===== config.mk =====
export PLATFORM = ihp-sg13g2
export DESIGN_NAME = prog_loader
export DESIGN_NICKNAME = d
export VERILOG_FILES = /design/src/rtl/prog_loader.sv
export SDC_FILE = /design/constraint.sdc
export NUM_CORES = 1
export LEC_CHECK = 0
export BUFFER_PORTS_ARGS = -buffer_cell sg13g2_buf_2
export CAP_MARGIN = 20
export CORE_ASPECT_RATIO = 2
export CORE_MARGIN = 18
export CORE_UTILIZATION = 61
export DETAILED_ROUTE_END_ITERATION = 7
export PLACE_DENSITY = 0.93
export SLEW_MARGIN = 30
export SYNTH_ARGS = -nofsm -noshare
export SYNTH_HDL_FRONTEND = slang
export SYNTH_SLANG_ARGS = --single-unit

===== constraint.sdc =====
create_clock -name clb_clk -period 2.5 [get_ports clb_clk]
set_clock_uncertainty 0.05 [all_clocks]
set_input_delay 0.125 -clock clb_clk [delete_from_list [all_inputs] [get_ports clb_clk]]
set_output_delay 0.125 -clock clb_clk [all_outputs]
set_load 0.01 [all_outputs]

===== src/rtl/prog_loader.sv =====
// rtl/prog_loader.sv - serial configuration loader with even-parity check for a connection-block tile
module prog_loader #(
    parameter int PROG_W = 69,
    parameter int CNT_W  = 7
) (
    input  logic              clb_clk,
    input  logic              clb_rst_n,
    input  logic              cfg_start,
    input  logic              cfg_valid,
    input  logic              cfg_bit,
    output logic              cfg_ready,
    output logic [PROG_W-1:0] prog,
    output logic              prog_valid,
    output logic              cfg_done,
    output logic              cfg_err,
    output logic              busy
);

    typedef enum logic [1:0] {
        IDLE  = 2'd0,
        SHIFT = 2'd1,
        CHECK = 2'd2
    } state_t;

    // Counter value at which the incoming bit is the parity bit rather than data
    localparam logic [CNT_W-1:0] PARITY_POS = CNT_W'(PROG_W);

    state_t             state, state_nxt;
    logic [CNT_W-1:0]   cnt, cnt_nxt;
    logic               parity, parity_nxt;
    logic [PROG_W-1:0]  shadow, shadow_nxt;
    logic [PROG_W-1:0]  prog_nxt;
    logic               prog_valid_nxt;
    logic               done_nxt;
    logic               err_nxt;

    // Handshake and status decode straight from the current state
    always_comb begin
        cfg_ready = (state == SHIFT);
        busy      = (state != IDLE);
    end

    // Next-state logic: frame assembly in the shadow register, commit only after the parity check
    always_comb begin
        state_nxt      = state;
        cnt_nxt        = cnt;
        parity_nxt     = parity;
        shadow_nxt     = shadow;
        prog_nxt       = prog;
        prog_valid_nxt = prog_valid;
        done_nxt       = 1'b0;
        err_nxt        = 1'b0;
        case (state)
            IDLE: begin
                if (cfg_start) begin
                    state_nxt  = SHIFT;
                    cnt_nxt    = '0;
                    parity_nxt = 1'b0;
                end
            end
            SHIFT: begin
                if (cfg_start) begin
                    // Restart drops whatever bit is on the bus this cycle
                    cnt_nxt    = '0;
                    parity_nxt = 1'b0;
                end else if (cfg_valid) begin
                    parity_nxt = parity ^ cfg_bit;
                    if (cnt == PARITY_POS) begin
                        state_nxt = CHECK;
                    end else begin
                        shadow_nxt = {shadow[PROG_W-2:0], cfg_bit};
                        cnt_nxt    = cnt + 1'b1;
                    end
                end
            end
            CHECK: begin
                state_nxt = IDLE;
                if (!parity) begin
                    prog_nxt       = shadow;
                    prog_valid_nxt = 1'b1;
                    done_nxt       = 1'b1;
                end else begin
                    err_nxt = 1'b1;
                end
            end
            default: begin
                state_nxt = IDLE;
            end
        endcase
    end

    // State registers; reset wipes any frame in flight and the committed word
    always_ff @(posedge clb_clk or negedge clb_rst_n) begin
        if (!clb_rst_n) begin
            state      <= IDLE;
            cnt        <= '0;
            parity     <= 1'b0;
            shadow     <= '0;
            prog       <= '0;
            prog_valid <= 1'b0;
            cfg_done   <= 1'b0;
            cfg_err    <= 1'b0;
        end else begin
            state      <= state_nxt;
            cnt        <= cnt_nxt;
            parity     <= parity_nxt;
            shadow     <= shadow_nxt;
            prog       <= prog_nxt;
            prog_valid <= prog_valid_nxt;
            cfg_done   <= done_nxt;
            cfg_err    <= err_nxt;
        end
    end

endmodule


===== ihp-sg13g2_excerpts/config.mk =====
# From ihp-sg13g2/config.mk (excerpt)
# A value set with ?= is a default, which the design's own settings replace.
export DONT_USE_CELLS += \
sg13g2_lgcp_1 \
sg13g2_sighold \
sg13g2_slgcp_1 \
sg13g2_dfrbp_2
export IO_PLACER_V ?= Metal2
export IO_PLACER_H ?= Metal3
export MIN_ROUTING_LAYER    ?= Metal2
export MAX_ROUTING_LAYER    ?= Metal5

===== ihp-sg13g2_excerpts/tech.lef =====
# From ihp-sg13g2/lef/sg13g2_tech.lef (excerpt)
LAYER Metal2
  TYPE ROUTING ;
  DIRECTION VERTICAL ;
  PITCH 0.48 ;
  WIDTH 0.20 ;
END Metal2
LAYER Metal3
  TYPE ROUTING ;
  DIRECTION HORIZONTAL ;
  PITCH 0.42 ;
  WIDTH 0.20 ;
END Metal3
LAYER Metal4
  TYPE ROUTING ;
  DIRECTION VERTICAL ;
  PITCH 0.48 ;
  WIDTH 0.20 ;
END Metal4
LAYER Metal5
  TYPE ROUTING ;
  DIRECTION HORIZONTAL ;
  PITCH 0.42 ;
  WIDTH 0.20 ;
END Metal5
# From ihp-sg13g2/lef/sg13g2_stdcell.lef (excerpt)
SITE CoreSite
  CLASS CORE ;
  SIZE 0.48 BY 3.78 ;
END CoreSite

===== ihp-sg13g2_excerpts/setRC.tcl =====
# From ihp-sg13g2/setRC.tcl (excerpt)
# kohm/um and pF/um, for estimates until the routed wires are extracted.
set_layer_rc -layer Metal2 -resistance 2.53519E-03 -capacitance 1.69121E-04
set_layer_rc -layer Metal3 -resistance 1.54329E-03 -capacitance 1.82832E-04
set_layer_rc -layer Metal4 -resistance 6.31424E-04 -capacitance 1.66454E-04
set_layer_rc -layer Metal5 -resistance 6.84051E-04 -capacitance 8.57431E-05
set_wire_rc -signal -resistance 2.07259E-03 -capacitance 1.73072E-04
set_wire_rc -clock -resistance 2.48603E-03 -capacitance 1.44812E-04

===== ihp-sg13g2_excerpts/cells.lib =====
/* Excerpt of the cell library that the flow read, with its values unchanged. It holds, for a
   selection of cell families, the type with the most total area after synthesis of run 1. Some
   cells of the worst setup path after layout of run 1 are included. Some of that path's arcs have
   their delay table, with only the index points near the path's slews and loads. Where several
   tables fit an arc's edges, the slowest sets its delay; tables that set no delay on this path are
   left out. Further tables are examples, with their first few index points only. Everything else is
   left out. */
/* ihp-sg13g2/lib/sg13g2_stdcell_typ_1p20V_25C.lib */
library (sg13g2_stdcell_typ_1p20V_25C) {
  delay_model : table_lookup;
  capacitive_load_unit (1,pf);
  leakage_power_unit : "1pW";
  time_unit : "1ns";
  voltage_unit : "1V";
  input_threshold_pct_fall : 50;
  input_threshold_pct_rise : 50;
  nom_temperature : 25;
  nom_voltage : 1.2;
  output_threshold_pct_fall : 50;
  output_threshold_pct_rise : 50;
  slew_lower_threshold_pct_fall : 20;
  slew_lower_threshold_pct_rise : 20;
  slew_upper_threshold_pct_fall : 80;
  slew_upper_threshold_pct_rise : 80;
  operating_conditions (sg13g2_stdcell_typ_1p20V_25C) {
    process : 1;
    temperature : 25;
    voltage : 1.2;
  }
  power_lut_template (POWER_7x7ds1) {
    variable_1 : input_transition_time;
    variable_2 : total_output_net_capacitance;
  }
  lu_table_template (TIMING_DELAY_7x7ds1) {
    variable_1 : input_net_transition;
    variable_2 : total_output_net_capacitance;
  }
  power_lut_template (passive_POWER_7x1ds1) {
    variable_1 : input_transition_time;
  }
  cell (sg13g2_buf_1) {
    area : 7.2576;
    pin (X) {
      direction : "output";
      function : "A";
      timing () {
        related_pin : "A";
        timing_sense : positive_unate;
        timing_type : combinational;
        cell_rise (TIMING_DELAY_7x7ds1) {
          index_1 ("0.0966, 0.174");
          index_2 ("0.039, 0.0648");
          values ( \
            "0.192875, 0.26469", \
            "0.214343, 0.286279" \
          );
        }
      }
    }
    pin (A) {
      direction : "input";
      capacitance : 0.00226339;
    }
  }
  cell (sg13g2_buf_2) {
    area : 9.072;
    pin (X) {
      direction : "output";
      function : "A";
      timing () {
        related_pin : "A";
        timing_sense : positive_unate;
        timing_type : combinational;
        cell_rise (TIMING_DELAY_7x7ds1) {
          index_1 ("0.174, 0.3294, 0.6408");
          index_2 ("0.0468, 0.078");
          values ( \
            "0.190429, 0.234213", \
            "0.229717, 0.272788", \
            "0.287749, 0.330368" \
          );
        }
      }
    }
    pin (A) {
      direction : "input";
      capacitance : 0.00261926;
    }
  }
  cell (sg13g2_buf_8) {
    area : 23.5872;
    cell_leakage_power : 692.69;
    pin (X) {
      direction : "output";
      function : "A";
    }
    pin (A) {
      direction : "input";
      capacitance : 0.00856578;
    }
  }
  cell (sg13g2_dfrbpq_1) {
    area : 48.9888;
    cell_leakage_power : 510.516;
    pin (Q) {
      direction : "output";
      function : "IQ";
      timing () {
        related_pin : "CLK";
        timing_sense : non_unate;
        timing_type : rising_edge;
        cell_rise (TIMING_DELAY_7x7ds1) {
          index_1 ("0.0186, 0.0966");
          index_2 ("0.001, 0.0234, 0.039");
          values ( \
            "0.156312, 0.221556, 0.264872", \
            "0.193883, 0.259702, 0.303134" \
          );
        }
      }
    }
    pin (CLK) {
      direction : "input";
      capacitance : 0.00276968;
      internal_power () {
        rise_power (passive_POWER_7x1ds1) {
          index_1 ("0.0186, 0.0966, 0.174");
          values ( \
            "0.0110468, 0.0106605, 0.0106869" \
          );
        }
      }
    }
    pin (D) {
      direction : "input";
      capacitance : 0.00141962;
    }
    pin (RESET_B) {
      direction : "input";
      capacitance : 0.00508666;
    }
    ff (IQ,IQN) {
      clear : "RESET_B'";
      clocked_on : "CLK";
      next_state : "D";
    }
  }
  cell (sg13g2_mux2_1) {
    area : 18.144;
    cell_leakage_power : 246.339;
    pin (X) {
      direction : "output";
      function : "(!S*A0)+(S*A1)";
      timing () {
        related_pin : "S";
        timing_sense : negative_unate;
        timing_type : combinational;
        when : "(A0 * !A1)";
        cell_fall (TIMING_DELAY_7x7ds1) {
          index_1 ("0.174, 0.3294");
          index_2 ("0.001, 0.0234, 0.039");
          values ( \
            "0.193266, 0.259153, 0.295551", \
            "0.223782, 0.289763, 0.326061" \
          );
        }
      }
      internal_power () {
        related_pin : "S";
        rise_power (POWER_7x7ds1) {
          index_1 ("0.0186, 0.0966");
          index_2 ("0.001, 0.0234, 0.039");
          values ( \
            "0.00907677, 0.00945737, 0.00948487", \
            "0.00898543, 0.00934673, 0.00940513" \
          );
        }
      }
    }
    pin (A0) {
      direction : "input";
      capacitance : 0.00278055;
    }
    pin (A1) {
      direction : "input";
      capacitance : 0.00288461;
    }
    pin (S) {
      direction : "input";
      capacitance : 0.00505031;
    }
  }
  cell (sg13g2_nand2b_1) {
    area : 9.072;
    cell_leakage_power : 128.618;
    pin (Y) {
      direction : "output";
      function : "!(!A_N*B)";
    }
    pin (A_N) {
      direction : "input";
      capacitance : 0.00224218;
    }
    pin (B) {
      direction : "input";
      capacitance : 0.00302537;
    }
  }
  cell (sg13g2_nand3b_1) {
    area : 12.7008;
    pin (Y) {
      direction : "output";
      function : "!(!A_N*B*C)";
      timing () {
        related_pin : "C";
        timing_sense : negative_unate;
        timing_type : combinational;
        cell_fall (TIMING_DELAY_7x7ds1) {
          index_1 ("0.0966, 0.174");
          index_2 ("0.001, 0.0234");
          values ( \
            "0.0852217, 0.226951", \
            "0.10193, 0.253028" \
          );
        }
      }
    }
    pin (A_N) {
      direction : "input";
      capacitance : 0.00222256;
    }
    pin (B) {
      direction : "input";
      capacitance : 0.00297309;
    }
    pin (C) {
      direction : "input";
      capacitance : 0.00298984;
    }
  }
  cell (sg13g2_nor2_2) {
    area : 10.8864;
    pin (Y) {
      direction : "output";
      function : "!(A+B)";
      timing () {
        related_pin : "B";
        timing_sense : negative_unate;
        timing_type : combinational;
        cell_rise (TIMING_DELAY_7x7ds1) {
          index_1 ("0.0966, 0.174");
          index_2 ("0.0234, 0.039, 0.0648");
          values ( \
            "0.133242, 0.179925, 0.255235", \
            "0.161613, 0.212425, 0.289809" \
          );
        }
      }
    }
    pin (A) {
      direction : "input";
      capacitance : 0.00580332;
    }
    pin (B) {
      direction : "input";
      capacitance : 0.00560432;
    }
  }
  cell (sg13g2_nor2b_2) {
    area : 12.7008;
    pin (Y) {
      direction : "output";
      function : "!(A+!B_N)";
      timing () {
        related_pin : "B_N";
        timing_sense : positive_unate;
        timing_type : combinational;
        cell_rise (TIMING_DELAY_7x7ds1) {
          index_1 ("0.0186, 0.0966");
          index_2 ("0.001, 0.0468");
          values ( \
            "0.0785573, 0.213982", \
            "0.116584, 0.252127" \
          );
        }
      }
    }
    pin (A) {
      direction : "input";
      capacitance : 0.00567165;
    }
    pin (B_N) {
      direction : "input";
      capacitance : 0.00268047;
    }
  }
}

## Use of the excerpt's cells after synthesis of run 1

Instances and area:

| cell type | count | area (µm²) |
|---|---|---|
| dfrbpq_1 | 151 | 7397.3 |
| mux2_1 | 129 | 2340.6 |
| buf_8 | 6 | 141.5 |
| buf_2 | 7 | 63.5 |
| nand2b_1 | 7 | 63.5 |
| buf_1 | 2 | 14.5 |
| nand3b_1 | 1 | 12.7 |
| nor2b_2 | 1 | 12.7 |
| nor2_2 | 1 | 10.9 |
| other types (21) | 60 | 778.4 |
| total | 365 | 10835.6 |

## Worst setup path after layout of run 1, arc by arc

Extracted parasitics: loads include the wires, and delays are computed at the effective capacitance, not at the whole load.

| start of the path | value |
|---|---|
| path type | register to register |
| launch clock arrival | 0.3619 ns |

Arcs:

| cell type | pins | edge in and out | wire delay to the input (ns) | input slew (ns) | load (pF) | cell delay (ns) | arrival at the output (ns) |
|---|---|---|---|---|---|---|---|
| dfrbpq_1 | CLK -> Q | rise -> rise | 0.0000 | 0.0261 | 0.0219 | 0.2206 | 0.5825 |
| nor2b_2 | B_N -> Y | rise -> rise | 0.0004 | 0.0960 | 0.0321 | 0.2082 | 0.7911 |
| nand3b_1 | C -> Y | rise -> fall | 0.0003 | 0.1516 | 0.0140 | 0.1828 | 0.9743 |
| nor2_2 | B -> Y | fall -> rise | 0.0001 | 0.1435 | 0.0524 | 0.2387 | 1.2131 |
| buf_2 | A -> X | rise -> rise | 0.0016 | 0.2350 | 0.0513 | 0.2117 | 1.4264 |
| buf_1 | A -> X | rise -> rise | 0.0008 | 0.1128 | 0.0556 | 0.2433 | 1.6705 |
| mux2_1 | S -> X | rise -> fall | 0.0002 | 0.2307 | 0.0042 | 0.2138 | 1.8845 |

| end of the path | value |
|---|---|
| arrival time | 1.8845 ns |
| data required time | 2.6913 ns |
| setup slack | 0.8068 ns |

==> results.toml, run 1 <==
[drt]
first_iter_violations = 237
drtPass1Iterations = 4
via_per_inst = 6.445
wl_per_cell_um = 32.71
ant_nets = 0
vias = 3461
wirelength_um = 17560
drc = 0

[timing]
rsz0062_at_grt = "no"
drv_fanout = 1
hold_violations = 0
relSlewSlack_pct = 84.66
setup_tns_ps = 0
tightest_slew_ps = 384.5
max_freq_mhz = 590.6
min_period_ps = 1693
setup_viol = 0
finalCritPeriodShare_pct = 67.73
maxSlewViolCount = 0

[yosys]
synth_xor_area_share_pct = 0.2679
yosys.area_share.simple_pct = 4.035
ys_ff_latch = 151
synth.avg_cell_area_sq_um = 29.69
syn-cell-area_sq_um = 10840
synth-main-ff-cell = "dfrbpq_1"
synth_comb_area_leader = "multiplexers"
synth-compound-area-share_pct = 0.7368
ys_warn_count = 1
ys_seq_area_share_pct = 68.27
synth_cells = 365
ys_types = 30
syn_nets = 370
synth_mux_area_share_pct = 23.26

[placement]
hpwl_um = 12270
io_buffer_count = 78
post-place-cells = 475
gp_congestion = 0.5018

[global_route]
antenna_found_initial = 0
globalRoute.busiestLayer = "Metal2"
grt_use_metal4_pct = 0.1277
grt.total_usage_pct = 8.562
grt_first_pass_wirelength_um = 27730
grtUsagemetal3_pct = 11.38
grt_overflow_total = 0
grt_pass1_vias = 3739
grt_max_degree = 17
use_metal2_pct = 24.49

[worst_setup_path]
rrSetupSlack_ps = 810
end_kind = "register"
crit_type = "reg -> reg"
crit_path_max_fanout = 8
crit_arrival_ps = 1880
start_kind = "register"
worst_ep_required_time_ps = 2690

[die]
taps = 0
fp.dieH_um = 224.5
ios = 79
start_util_pct = 62.50
die_area_sq_um = 29240
die_w_um = 130.2
core_sq_um = 17340
rows = 49

[clock_network]
root_buffer = "buf_8"
cts_made_buffers = 49
clock-sinks = 151
clk_pin_slew_ps = 30
h-tree-depth = 5
cts-resized-gates = 0
clock_latency_ps = 360
clockBufferDepth = 3
cts_tree = "built"

[power]
leakagePower_nw = 387.5
p_per_area_nw_per_um2 = 483.8
vdd_drop_max_uv = 3104

[outcome]
outcome = "complete, but fails checks"
violations = "max-fanout violations"

[layout]
area_growth_pct = 21.65
num_antenna_cells = 0
layout_common_cells = "dfrbpq_1, mux2_1, buf_2, buf_1, buf_8"
drive_gt1_share_pct = 27.37
finalNetCount = 535
instances_no_fill = 537
layout_commonest_cell = "dfrbpq_1"

[hold_path]
hold_path_class = "reg -> reg"

[job]
maxCapViolCount = 0
==> where the power goes <==
part           internal, mW  switching, mW  total [mW]
clock                  1.90          0.821        2.73
sequential             3.42         0.0636        3.48
combinational        0.0969         0.0689       0.166
total                  5.42          0.954        6.38
==> state kept, by name, indices dropped and copies added, names as in the netlist <==
| signal | flops |
|---|---|
| prog | 69 |
| cnt | 7 |
| state | 2 |
| prog_valid | 1 |
| cfg_done | 1 |
| parity | 1 |
| shadow | 69 |
| cfg_err | 1 |
==> synthesized netlist by cell type, types with 2 or more instances <==
cell type    n  share of area (%)
buf_16       3                1.3
nor3_1       6               0.50
nand2b_1     7               0.59
nand2_1      6               0.40
o21ai_1      4               0.33
a21o_1       2               0.23
and2_1       3               0.25
nor2b_1      3               0.25
buf_2        7               0.59
a21oi_1      2               0.17
and4_1       2               0.27
nor2_1       2               0.13
or2_1        2               0.17
inv_1        3               0.15
mux2_1     129                 22
buf_1        2               0.13
buf_8        6                1.3
nand3_1      5               0.42
nor4_1       2               0.20
mux2_2       9                1.7
dfrbpq_1   151                 68
==> cell type report <==
type	instances	area, sq um
repair buffers	132	1149
multi-input cells	193	3066
inverters	3	16.33
clock buffers	49	1504
fillers	580	4155
clock inverters	9	48.99
flip-flops and latches	151	7397
==> per-layer routing <==
metal | wire length, um | vias up
Metal2 | 10300 | 1622
Metal3 | 6701 | 78
Metal4 | 560 | 0
Metal5 | 0 | -
Metal1 | - | 1761
==> critical path, stage by stage (launching register included) <==
cell,delay (ps)
dfrbpq_1,220
nor2b_2,210
nand3b_1,180
nor2_2,240
buf_2,210
buf_1,240
mux2_1,210
==> final timing paths <==
| kind | from | to | cells after the start |
|---|---|---|---|
| hold reg to reg | prog_valid | prog_valid | 1 |
| hold / removal | prog_valid | prog_valid | 1 |
| min in group asynchronous | clb_rst_n | shadow[32] | 2 |
| max in group asynchronous | clb_rst_n | shadow[24] | 5 |
| setup / recovery | state[0] | shadow[47] | 6 |
| setup reg to reg | state[0] | shadow[47] | 6 |
==> metrics by stage <==
step / power (mW) / cell area, sq um / utilization, % / hold slack, ps / worst slack, ps
after global routing: 6.531 / 13180 / 76.03 / 275.1 / 689.4
after floorplan: 3.607 / 10840 / - / 172.0 / 1293
after CTS: 6.397 / 13180 / 76.03 / 257.0 / 807.5
after detailed placement: 3.671 / 11560 / 66.70 / 245.5 / 831.7
after global placement: 3.659 / 11560 / 66.70 / 248.3 / 847.5
final: 6.377 / 13180 / 76.03 / 252.9 / 806.8
==> timing repair <==
action,4_1_cts,5_1_grt
hold buffers,4,0
setup buffers,0,0
endpoints found under the hold margin,5,0
==> cells by family (layout without fill, tap and decap cells) <==
kind of cell	after synthesis	count (layout)
AO/OA/AOI/OAI	8	8
XOR/XNOR	2	2
buffers and inverters	21	193
flip-flops	151	151
multiplexers	138	138
AND/OR/NAND/NOR	45	45
No activity file was read; power rests on OpenSTA's default activity.
==> run 2, diff against run 1 <==
Settings changed: CORE_UTILIZATION 61 to 51, PLACE_DENSITY 0.93 to 0.84.
Clock period 2.5 ns to 1.5 ns, I/O delays scaled along.
==> run 2 against run 1 <==
Effect of this change: sequential cell count unchanged; worst hold slack lost 160 ps; cell count up 2.4%; combinational power increased by 74%; highest routed layer is now Metal5; the flow still finishes with violations (max-fanout violations); largest cell class unchanged; final area is 0.99% higher; maximum frequency is 18% higher; die area increased by 15%.
==> results.toml, run 2 (synthesized netlist as in run 1, its figures left out) <==
[layout]
finalInstanceArea_sq_um = 13310
area_growth_pct = 22.86
num_antenna_cells = 0
layout_commonest_cell = "dfrbpq_1"
drive_gt1_share_pct = 27.45
fillers = 915
top_regs = "prog: 69 flops, shadow: 69 flops, cnt: 7 flops"
instances_no_fill = 550
finalNetCount = 548
ff_latch_area_sq_um = 7397
layout_common_cells = "dfrbpq_1, mux2_1, buf_2, buf_1, buf_8"
multiInputGateArea_sq_um = 3066

[drt]
drc = 0
ant_nets = 0
route.metal4.wl_um = 374
wl_per_cell_um = 31.65
wl_metal2_um = 10130
drtPass1Iterations = 4
wirelength_um = 17410
vias = 3420
first_iter_violations = 143
dr_wl_metal3_um = 6896
via_per_inst = 6.218

[global_route]
grt_max_degree = 17
grt.total_usage_pct = 7.425
grt_first_pass_wirelength_um = 27630
grt_pass1_vias = 3783
grt_overflow_total = 0
antenna_found_initial = 0

[clock_network]
root_buffer = "buf_8"
clk_pin_slew_ps = 30
clockBufferDepth = 3
clock-sinks = 151
cts_tree = "built"
clock_latency_ps = 360
cts_made_buffers = 49
h-tree-depth = 5

[worst_setup_path]
crit_path_max_fanout = 8
worst_ep_required_time_ps = 1690
crit_type = "reg -> reg"
end_kind = "register"
crit_arrival_ps = 1630
start_kind = "register"
cp_slowest_cell = "dfrbpq_1"
path_cells = "nor2b_2 > nand3b_1 > nor2_2 > buf_8 > buf_1 > mux2_2"
crit_family = "simple AND/OR/NAND/NOR gates"
cp_num_buf_inv = 2
max_stage_delay_ps = 220

[timing]
min_period_ps = 1432
tightest_slew_ps = 244.7
finalCritPeriodShare_pct = 95.48
whs_ps = 89.24
max_freq_mhz = 698.2
setup_tns_ps = 0
hold_violations = 0
setup_viol = 0
maxSlewViolCount = 0
drv_fanout = 1
relSlewSlack_pct = 90.24

[power]
vdd_drop_max_uv = 5742
leakagePower_nw = 594.5
p_per_area_nw_per_um2 = 798.6

[die]
ios = 79
die_w_um = 139.1
core_sq_um = 20970
rows = 54
fp.dieH_um = 242.1
taps = 0
start_util_pct = 51.68
die_area_sq_um = 33670

[placement]
io_buffer_count = 78
place_area_sq_um = 11680
gp_congestion = 0.4968
hpwl_um = 12510
post-place-cells = 487

[outcome]
outcome = "complete, but fails checks"
violations = "max-fanout violations"

[hold_path]
hold_path_class = "in -> async"

[job]
maxCapViolCount = 0
-- run 2: changes by cell type in the layout (fill, tap and decap cells not counted), sizes merged --
cell  change
buf      +13
-- run 2: final timing paths --
path	from	slack (ps)	cells after the start	to
setup / recovery	state[0]	70	6	shadow[7]
hold reg to reg	shadow[68]	260	1	prog[68]
hold / removal	clb_rst_n	90	2	shadow[58]
min in group clb_clk	cfg_bit	250	3	shadow[0]
setup reg to reg	state[0]	70	6	shadow[7]
max in group asynchronous	clb_rst_n	940	3	shadow[9]
-- run 2: per-layer routing --
metal | share of wire [%] | GRT usage [%] | up-vias
Metal2 | 58 | 20.87 | 1570
Metal1 | - | - | 1785
Metal4 | 2.1 | 0.08358 | 2
Metal3 | 40 | 10.15 | 63
Metal5 | 0.052 | 0 | -
-- run 2: worst reg2reg max path, stage delays in order (launching register included) --
cell and delay (ps):
dfrbpq_1 220, nor2b_2 210, nand3b_1 190, nor2_2 150
buf_8 120, buf_1 160, mux2_2 220
-- run 2: layout make-up --
type,instances,share of cell area [%]
Clock inverter,9,0.3680
Sequential cell,151,55.57
Timing Repair Buffer,145,9.609
Inverter,3,0.1227
Multi-Input combinational cell,193,23.03
Clock buffer,49,11.30
-- run 2: timing repair --
item,in CTS,in global routing
hold buffers,4,0
hold endpoints to repair,8,0
setup buffers,0,1
gates resized for setup,0,5
setup endpoints to repair,0,36
-- run 2: power by group --
group          internal [mW]  switching, mW  total (mW)
combinational          0.172          0.117       0.289
sequential              5.70         0.0982        5.80
clock                   3.17           1.37        4.54
total                   9.05           1.58        10.6
-- run 2: metrics by stage --
step	util (%)	setup slack (ps)	power (mW)
2_1_floorplan	-	292.9	6.011
3_3_place_gp	55.69	90.78	6.106
3_5_place_dp	55.69	43.68	6.126
4_1_cts	63.41	2.213	10.68
5_1_grt	63.49	-0.9498	10.90
6_report	63.49	67.78	10.63
==> run 3, diff against run 2 <==
Settings changed: REMOVE_ABC_BUFFERS from default to 1.
==> run 3 against run 2 <==
Effect of this change: the run still ends with max-fanout violations unresolved; worst setup slack better by 39 ps; critical path depth is the same; worst hold slack better by 160 ps; via count decreased by 5.0%; clock power is essentially flat; critical path type unchanged.
==> results.toml, run 3 (synthesized netlist as in run 1, its figures left out) <==
[outcome]
outcome = "complete, but fails checks"
violations = "max-fanout violations"

[die]
rows = 54
taps = 0
die_area_sq_um = 33670
fp.dieH_um = 242.1
ios = 79
start_util_pct = 51.68
core_sq_um = 20970
die_w_um = 139.1

[timing]
whs_ps = 249.6
rsz0062_at_grt = "no"
maxSlewViolCount = 0
drv_fanout = 1
setup_viol = 0
finalCritPeriodShare_pct = 92.88
finalWorstSetupSlack_ps = 106.8
hold_violations = 0
relSlewSlack_pct = 90.71
setup_tns_ps = 0
tightest_slew_ps = 232.8
max_freq_mhz = 717.8
min_period_ps = 1393

[worst_setup_path]
cp-startpoint = "state[0]"
cp_num_buf_inv = 2
max_stage_delay_ps = 210
reg2reg_from = "state[0]"
worst_ep_required_time_ps = 1690
crit_family = "simple AND/OR/NAND/NOR gates"
start_kind = "register"
path_cells = "nor2b_2 > nand3b_1 > nor2_2 > buf_4 > buf_2 > mux2_1"
crit_arrival_ps = 1590
end_kind = "register"
crit_type = "reg -> reg"
cp_slowest_cell = "dfrbpq_1"
crit_path_max_fanout = 8

[layout]
num_antenna_cells = 0
finalNetCount = 537
top_regs = "prog: 69 flops, shadow: 69 flops, cnt: 7 flops"
layout_common_cells = "dfrbpq_1, mux2_1, buf_2, buf_1, buf_8"
layout_commonest_cell = "dfrbpq_1"
drive_gt1_share_pct = 28.76
area_growth_pct = 22.47

[clock_network]
cts-resized-gates = 0
clock_latency_ps = 370
h-tree-depth = 5
root_buffer = "buf_8"
clockBufferDepth = 3
clk_pin_slew_ps = 20
cts_tree = "built"
cts_made_buffers = 49
clock-sinks = 151

[drt]
first_iter_violations = 159
wl_per_cell_um = 30.34
drtPass1Iterations = 4
wl_metal2_um = 9605
dr_wl_metal3_um = 6622
vias = 3250
drc = 0
wirelength_um = 16350
via_per_inst = 6.030
ant_nets = 0
route.metal4.wl_um = 106

[placement]
gp_congestion = 0.4946
io_buffer_count = 78
place_ws_ps = 68.41
hpwl_um = 11960

[global_route]
antenna_found_initial = 0
grt_pass1_vias = 3677
grt_max_degree = 17
grt_overflow_total = 0
grt.total_usage_pct = 6.954
grt_first_pass_wirelength_um = 26140

[hold_path]
hold_path_class = "reg -> reg"
hold_path_startpoint = "parity"

[power]
vdd_drop_max_uv = 8089
p_per_area_nw_per_um2 = 798.4
leakagePower_nw = 601.2

[job]
maxCapViolCount = 0
[run 3: worst reg2reg max path, delay by kind of cell (launching register included)]
| kind | cells | stage delay [ps] |
|---|---|---|
| simple gates | 3 | 510 |
| buf+inv | 2 | 320 |
| flops | 1 | 210 |
| mux | 1 | 190 |
[run 3: layout make-up]
type / count / area, sq um
fillers: 904 / 7697
clock buffers: 49 / 1504
multi-input cells: 193 / 3066
clock inverters: 9 / 48.99
inverters: 3 / 16.33
flip-flops and latches: 151 / 7397
repair buffers: 134 / 1237
[run 3: stage by stage]
| step | utilization (%) | instance area [sq um] | std cells | power [mW] |
|---|---|---|---|---|
| after global routing | 63.29 | 13270 | 539 | 10.88 |
| after global placement | 55.43 | 11620 | 474 | 6.108 |
| after CTS | 63.22 | 13260 | 537 | 10.65 |
| after detailed placement | 55.43 | 11620 | 474 | 6.124 |
| final | 63.29 | 13270 | 539 | 10.60 |
| after floorplan | - | 10480 | 347 | 5.995 |
[run 3: report_power, final]
part | total (mW) | internal, mW | switching (mW)
Sequential | 5.80 | 5.70 | 0.102
Combinational | 0.284 | 0.171 | 0.112
Clock | 4.51 | 3.17 | 1.33
Total | 10.6 | 9.05 | 1.55
[run 3: routing by layer]
| layer | vias to the layer above | share of wire, % | GRT usage, % |
|---|---|---|---|
| Metal4 | 3 | 0.65 | 0 |
| Metal1 | 1765 | - | - |
| Metal5 | - | 0.11 | 0 |
| Metal3 | 14 | 40 | 9.929 |
| Metal2 | 1468 | 59 | 19.06 |
[run 3: repair_timing]
item | 4_1_cts | 5_1_grt
hold endpoints to repair | 9 | 0
setup endpoints to repair | 0 | 25
hold buffers | 5 | 0
setup buffers | 0 | 2
[run 3: final timing paths]
path,endpoint,slack (ps),depth (start not counted)
hold / removal,cfg_err,250,2
min in group asynchronous,prog[18],380,3
max in group asynchronous,prog[36],600,4
hold reg to reg,cfg_err,250,2
setup reg to reg,shadow[9],110,6
setup / recovery,shadow[9],110,6
